[src/rtl/alu_pkg.sv]
// Shared types and constants for the execute-ALU sharing arbiter.
package alu_pkg;

    localparam int ALU_CTRL_W = 3;
    localparam int ALU_DATA_W = 32;

    localparam logic [ALU_CTRL_W-1:0] ALU_ADD = 3'b000;
    localparam logic [ALU_CTRL_W-1:0] ALU_SUB = 3'b001;

    typedef struct packed {
        logic [ALU_DATA_W-1:0] op1;
        logic                  src;
        logic [ALU_DATA_W-1:0] op2;
        logic [ALU_DATA_W-1:0] imm;
        logic [ALU_CTRL_W-1:0] ctrl;
    } alu_req_t;

    typedef enum logic {
        EMPTY = 1'b0,
        FULL  = 1'b1
    } arb_state_e;

endpackage

[src/rtl/alu_share_arbiter_rr.sv]
// Combinational round-robin picker: first asserted request at or after ptr wins.
module rr_arbiter #(
    parameter  int N     = 2,
    localparam int IDX_W = $clog2(N)
) (
    input  logic [N-1:0]     req,
    input  logic [IDX_W-1:0] ptr,
    output logic [N-1:0]     gnt,
    output logic [IDX_W-1:0] gnt_idx
);

    logic [IDX_W:0]   sum_s;
    logic [IDX_W-1:0] cand_s;
    logic             found_s;

    // Scan candidates ptr, ptr+1, ... modulo N and latch the first requester.
    always_comb begin
        gnt     = '0;
        gnt_idx = '0;
        found_s = 1'b0;
        sum_s   = '0;
        cand_s  = '0;
        for (int i = 0; i < N; i++) begin
            sum_s = {1'b0, ptr} + (IDX_W+1)'(i);
            if (sum_s >= (IDX_W+1)'(N)) begin
                cand_s = IDX_W'(sum_s - (IDX_W+1)'(N));
            end else begin
                cand_s = IDX_W'(sum_s);
            end
            if (!found_s && req[cand_s]) begin
                found_s      = 1'b1;
                gnt[cand_s]  = 1'b1;
                gnt_idx      = cand_s;
            end else begin
                found_s = found_s;
            end
        end
    end

endmodule

[src/rtl/alu_share_arbiter.sv]
// Shares one combinational ALU between NUM_REQ requesters; results return
// through a one-entry buffer tagged with the issuing requester id.
module alu_share_arbiter
    import alu_pkg::*;
#(
    parameter  int DATA_WIDTH = ALU_DATA_W,
    parameter  int NUM_REQ    = 2,
    localparam int ID_W       = $clog2(NUM_REQ)
) (
    input  logic                             clk,
    input  logic                             rst_n,
    input  logic [NUM_REQ-1:0]               req_valid,
    output logic [NUM_REQ-1:0]               req_ready,
    input  logic [NUM_REQ*DATA_WIDTH-1:0]    req_op1,
    input  logic [NUM_REQ-1:0]               req_src,
    input  logic [NUM_REQ*DATA_WIDTH-1:0]    req_op2,
    input  logic [NUM_REQ*DATA_WIDTH-1:0]    req_imm,
    input  logic [NUM_REQ*ALU_CTRL_W-1:0]    req_ctrl,
    output logic [DATA_WIDTH-1:0]            alu_op1,
    output logic                             alu_src,
    output logic [DATA_WIDTH-1:0]            alu_reg_op2,
    output logic [DATA_WIDTH-1:0]            alu_imm_op,
    output logic [ALU_CTRL_W-1:0]            alu_ctrl,
    input  logic [DATA_WIDTH-1:0]            alu_out,
    input  logic                             alu_zero,
    output logic                             rsp_valid,
    input  logic                             rsp_ready,
    output logic [ID_W-1:0]                  rsp_id,
    output logic [DATA_WIDTH-1:0]            rsp_data,
    output logic                             rsp_zero
);

    arb_state_e            state_r;
    arb_state_e            state_nxt_s;
    logic [ID_W-1:0]       ptr_r;
    logic                  can_issue_s;
    logic [NUM_REQ-1:0]    arb_req_s;
    logic [NUM_REQ-1:0]    gnt_s;
    logic [ID_W-1:0]       gnt_idx_s;
    logic                  grant_s;

    logic [DATA_WIDTH-1:0] op1_s  [NUM_REQ];
    logic [DATA_WIDTH-1:0] op2_s  [NUM_REQ];
    logic [DATA_WIDTH-1:0] imm_s  [NUM_REQ];
    logic [ALU_CTRL_W-1:0] ctrl_s [NUM_REQ];

    // Split the flat request buses into per-requester fields.
    always_comb begin
        for (int i = 0; i < NUM_REQ; i++) begin
            op1_s[i]  = req_op1[i*DATA_WIDTH +: DATA_WIDTH];
            op2_s[i]  = req_op2[i*DATA_WIDTH +: DATA_WIDTH];
            imm_s[i]  = req_imm[i*DATA_WIDTH +: DATA_WIDTH];
            ctrl_s[i] = req_ctrl[i*ALU_CTRL_W +: ALU_CTRL_W];
        end
    end

    // The buffer slot is free when empty or when it drains this cycle;
    // rst_n gates grants so nothing is accepted while reset is held.
    assign can_issue_s = (state_r == EMPTY) | rsp_ready;
    assign arb_req_s   = req_valid & {NUM_REQ{can_issue_s & rst_n}};

    rr_arbiter #(.N(NUM_REQ)) u_rr (
        .req     (arb_req_s),
        .ptr     (ptr_r),
        .gnt     (gnt_s),
        .gnt_idx (gnt_idx_s)
    );

    assign grant_s   = |gnt_s;
    assign req_ready = gnt_s;
    assign rsp_valid = (state_r == FULL);

    // Drive the shared ALU from the granted request, zeros when idle.
    always_comb begin
        alu_op1     = '0;
        alu_src     = 1'b0;
        alu_reg_op2 = '0;
        alu_imm_op  = '0;
        alu_ctrl    = ALU_ADD;
        if (grant_s) begin
            alu_op1     = op1_s[gnt_idx_s];
            alu_src     = req_src[gnt_idx_s];
            alu_reg_op2 = op2_s[gnt_idx_s];
            alu_imm_op  = imm_s[gnt_idx_s];
            alu_ctrl    = ctrl_s[gnt_idx_s];
        end else begin
            alu_ctrl    = ALU_ADD;
        end
    end

    // Buffer occupancy: a grant always refills, a drain without grant empties.
    always_comb begin
        state_nxt_s = state_r;
        case (state_r)
            EMPTY: begin
                if (grant_s) begin
                    state_nxt_s = FULL;
                end else begin
                    state_nxt_s = EMPTY;
                end
            end
            FULL: begin
                if (grant_s) begin
                    state_nxt_s = FULL;
                end else if (rsp_ready) begin
                    state_nxt_s = EMPTY;
                end else begin
                    state_nxt_s = FULL;
                end
            end
            default: state_nxt_s = EMPTY;
        endcase
    end

    // State, round-robin pointer and response buffer registers.
    always_ff @(posedge clk or negedge rst_n) begin
        if (!rst_n) begin
            state_r  <= EMPTY;
            ptr_r    <= '0;
            rsp_id   <= '0;
            rsp_data <= '0;
            rsp_zero <= 1'b0;
        end else begin
            state_r <= state_nxt_s;
            if (grant_s) begin
                ptr_r    <= (gnt_idx_s == ID_W'(NUM_REQ-1)) ? '0 : gnt_idx_s + ID_W'(1);
                rsp_id   <= gnt_idx_s;
                rsp_data <= alu_out;
                // Zero is only meaningful for subtraction.
                rsp_zero <= (alu_ctrl == ALU_SUB) ? alu_zero : 1'b0;
            end else begin
                ptr_r    <= ptr_r;
                rsp_id   <= rsp_id;
                rsp_data <= rsp_data;
                rsp_zero <= rsp_zero;
            end
        end
    end

endmodule

[config.mk]
export PLATFORM = asap7
export DESIGN_NAME = alu_share_arbiter
export DESIGN_NICKNAME = d
export VERILOG_FILES = /design/src/rtl/alu_pkg.sv /design/src/rtl/alu_share_arbiter_rr.sv /design/src/rtl/alu_share_arbiter.sv
export SDC_FILE = /design/constraint.sdc
export NUM_CORES = 1
export LEC_CHECK = 0
export BUFFER_PORTS_ARGS = -buffer_cell BUFx2_ASAP7_75t_R
export CAP_MARGIN = 20
export CORE_UTILIZATION = 37
export CORNER = TC
export DETAILED_ROUTE_END_ITERATION = 10
export PLACE_DENSITY = 0.88
export SETUP_SLACK_MARGIN = 15.0
export SLEW_MARGIN = 20
export SYNTH_ARGS = -nofsm -noshare
export SYNTH_HDL_FRONTEND = slang
export SYNTH_HIERARCHICAL = 1
export SYNTH_MINIMUM_KEEP_SIZE = 0
export SYNTH_SLANG_ARGS = --single-unit
[constraint.sdc]
# times in ps, capacitances in fF
create_clock -name clk -period 270 [get_ports clk]
set_input_delay 0 -clock clk [delete_from_list [all_inputs] [get_ports clk]]
set_output_delay 0 -clock clk [all_outputs]
set_load 10 [all_outputs]
==> metrics list <==
- Result of the run: finished, violations left
* Failing checks: setup timing
- Gate Count Post-Synth: a little under 500
- Mapped Area: between 50 and 60 µm²
- VDD sags by at most 0.00350 V.
- Remaining Overflow, GRT: 0
- The worst hold path belongs to the class in -> reg.
* Tightest Pin Transition: approximately 110 ps
- Along the worst path, the maximum fanout reaches 22.
- Die height: about 14 µm
- The detail route stage leaves a number of antenna-violating nets equal to 0.
- After synthesis, the mean cell area works out to 0.110 µm².
- Proportion of layout cells with a drive suffix above 1: approximately three quarters
* Final design area excluding fillers: between 100 and 150 µm²
- Power spread over the standard cell area amounts to between 10000 and 15000 mW/mm².
* Global-route wire length before repair: 3.56 mm
* Setup WS pre-CTS: -24.1 ps
- Data required time of the worst path: between 200 and 300 ps
* Overall track demand over capacity in global routing: 14.3%
- Die width: around 14 µm
- Clock tree root buffer cell: BUFx4
- After detailed routing, the average wire length per cell comes to around 2.7 µm.
- Top-area cell type share of the netlist area: roughly a third
* HPWL after detailed placement: 1.71 mm
- After the first detailed-routing iteration, the DRC count stood at around 110.
* Number of hold-slack violations in the final timing report: 0
* Max Root-Sink Buffers: 2
* # DRC: 0
* Clock insertion delay at the later pin of the skew report: approximately 55 ps
* Max Clock Freq: about 2900 MHz
- Total length of routed wires: 3.00 mm
- Leading post-synthesis cells by cell area: AND2x2 34%, DFFASRHQNx1 25%, AO21x1 21%
* Final antenna diode count: 0
- Number of clock buffers inserted by TritonCTS: 5
* Max_slew headroom: between 60% and 70%
* Sequential fraction of the synthesis area: between 20% and 30%
- Final count of negative-setup-slack endpoints: approximately 140
- Worst setup path class: reg -> out
- Total placed instance area: roughly 90 µm²
- The number of pins with negative max-slew slack in the final report is 0.
* Via total after detailed routing: around 7500
- Port buffering added between 300 and 400 buffers.
* Ratio of final minimum period to clock period: 129%
- Die ar.: ~200 µm²
- Global placement routability congestion: slightly above 0.6
- The number of global-route vias before repair was ~6700.
- The floorplan step defined a core boundary enclosing 143 µm².
- Startpoint types: flop
- Of all cell types, the one taking the most synthesized area is AND2x2.
* Clock tree from TritonCTS: done
* Synthesis Warnings: 33
- In the final design database the tool counted 1259 nets.
- Setup slack on the worst reg-to-reg path comes out at -38 ps.
- After clock tree synthesis, the clock-pin slew on the worst setup and hold paths is 20 ps.
- Pin count of the biggest net entering global routing: 56
- Worst clock skew: between 2 and 3 ps
- The smallest clock period supported by the final layout is computed as between 300 and 400 ps.
- Maximum Capacitance Violations: 0
- Setup repair after global routing could not meet its margin everywhere.
- In the post-route analysis, the smallest setup slack over all paths is -78.9 ps.
- Worst Path Arrival: 349 ps
- Via density: around 6.7
- The H-tree was split into 2 levels.
- Layout overhead on the synthesized area: 113%
* Number of core rows: 44
- roughly 380 I/O pins were placed.
- The worst setup path is captured at an output port.
* Min Hold Slack: around 4.3 ps
- Count of distinct cell types in the synthesized netlist: 21
- The clock drives 36 sinks.
- Starting density of the core: 38.0%
- Sum of negative setup slack: -7826 ps
- Synthesis inferred 36 register bits.
- The first detailed-routing pass took 4 iterations.
- Leakage: 142 nW
==> power by group <==
part | internal, W | leakage (nW) | switching (W)
Sequential | 0.000172 | 6.15 | 0.0000116
Clock | 0.0000581 | 1.07 | 0.0000500
Combinational | 0.000410 | 135 | 0.000476
Total | 0.000640 | 142 | 0.000538
==> worst max-delay path, stage by stage, from the launching register on <==
cell and delay [ps]:
DFFASRHQNx1 66, OA211x2 38, INVx2 12, OA21x2 40, INVx5 25, BUFx12f 28
AO21x1 30, AND2x4 25, BUFx12f 20
==> area by class of cell <==
| cell class | count | area, µm² |
|---|---|---|
| repair buffers | 522 | 55.8 |
| multi-input cells | 381 | 39.7 |
| fillers | 470 | 27.1 |
| flip-flops and latches | 36 | 13.6 |
| well taps | 88 | 2.57 |
| inverters | 38 | 1.74 |
| tie cells | 36 | 1.57 |
| clock buffers | 7 | 0.860 |
| repair inverters | 1 | 0.0729 |
==> cells in the mapped netlist <==
cell / count
AO32x1: 1
OA211x2: 2
OA21x2: 1
AO21x2: 1
OAI21x1: 2
BUFx4f: 5
NOR2x2: 1
OR3x1: 1
TIEHIx1: 1
BUFx2: 20
BUFx3: 3
INVx2: 2
AND2x2: 213
DFFASRHQNx1: 36
BUFx12f: 1
INVx1: 36
BUFx6f: 12
AO21x1: 132
AND2x4: 21
AOI21x1: 2
OR2x2: 2
==> sequential cells by signal, indices dropped and copies added, names as in the netlist <==
name	cells
rsp_zero	1
rsp_valid	1
rsp_id	1
ptr_r	1
rsp_data	32
==> placed cells by master (no fill, tap or decap), types with 2 or more instances in the layout <==
cell type,Yosys,final
OAI21x1,2,2
OR2x2,2,2
AND2x4,21,103
TIEHIx1,1,36
BUFx6f,12,33
AND2x2,213,131
BUFx16f,0,4
BUFx4f,5,11
OA21x2,1,2
AOI21x1,2,2
AO21x1,132,132
BUFx4,0,5
INVx1,36,36
BUFx12f,1,68
BUFx2,20,383
DFFASRHQNx1,36,36
BUFx3,3,19
OA211x2,2,2
BUFx8,0,4
==> final timing paths <==
path,from,endpoint,cells past startpoint
setup / recovery,rsp_valid,alu_reg_op2[0],8
hold / removal,rsp_ready,rsp_valid,5
setup reg to reg,rsp_valid,rsp_data[25],8
hold reg to reg,ptr_r,ptr_r,1
max in group asynchronous,rst_n,rsp_data[31],5
min in group asynchronous,rst_n,ptr_r,5
==> through the flow <==
step | util (%) | std cells | power, W
global placement | 61.4 | 973 | 0.000867
CTS | 72.2 | 1090 | 0.00106
global route | 81.1 | 1109 | 0.00120
detailed placement | 61.4 | 973 | 0.000872
floorplan | - | 530 | 0.000717
finish | 81.1 | 1109 | 0.00118
==> timing repair <==
item / CTS / global route
endpoints found under the hold margin: 70 / 0
gates cloned: 0 / 17
setup buffers: 1 / 2
gates resized for setup: 203 / 195
pin swaps: 0 / 37
setup endpoints to repair: 136 / 137
hold buffers: 109 / 0
==> layer usage <==
metal	part of all wire [%]	vias up	global-route usage, %	wire (µm)
M5	8.3	0	6.72	250
M4	18	253	7.83	538
M6	0	0	0	0
M1	-	2568	-	-
M2	28	3721	26.4	832
M7	0	-	0	0
M3	46	923	29.0	1370
==> cells by family (layout without fill, tap and decap cells) <==
| family | Yosys count | count (layout) | synth area share (%) |
|---|---|---|---|
| DFF | 36 | 36 | 25.1 |
| and+or+nand+nor | 238 | 239 | 40.7 |
| AOI/OAI and AO/OA | 141 | 142 | 23.1 |
| other | 1 | 36 | 0.0805 |
| buffers and inverters | 79 | 568 | 11.0 |
No activity file was read; power rests on OpenSTA's default activity.
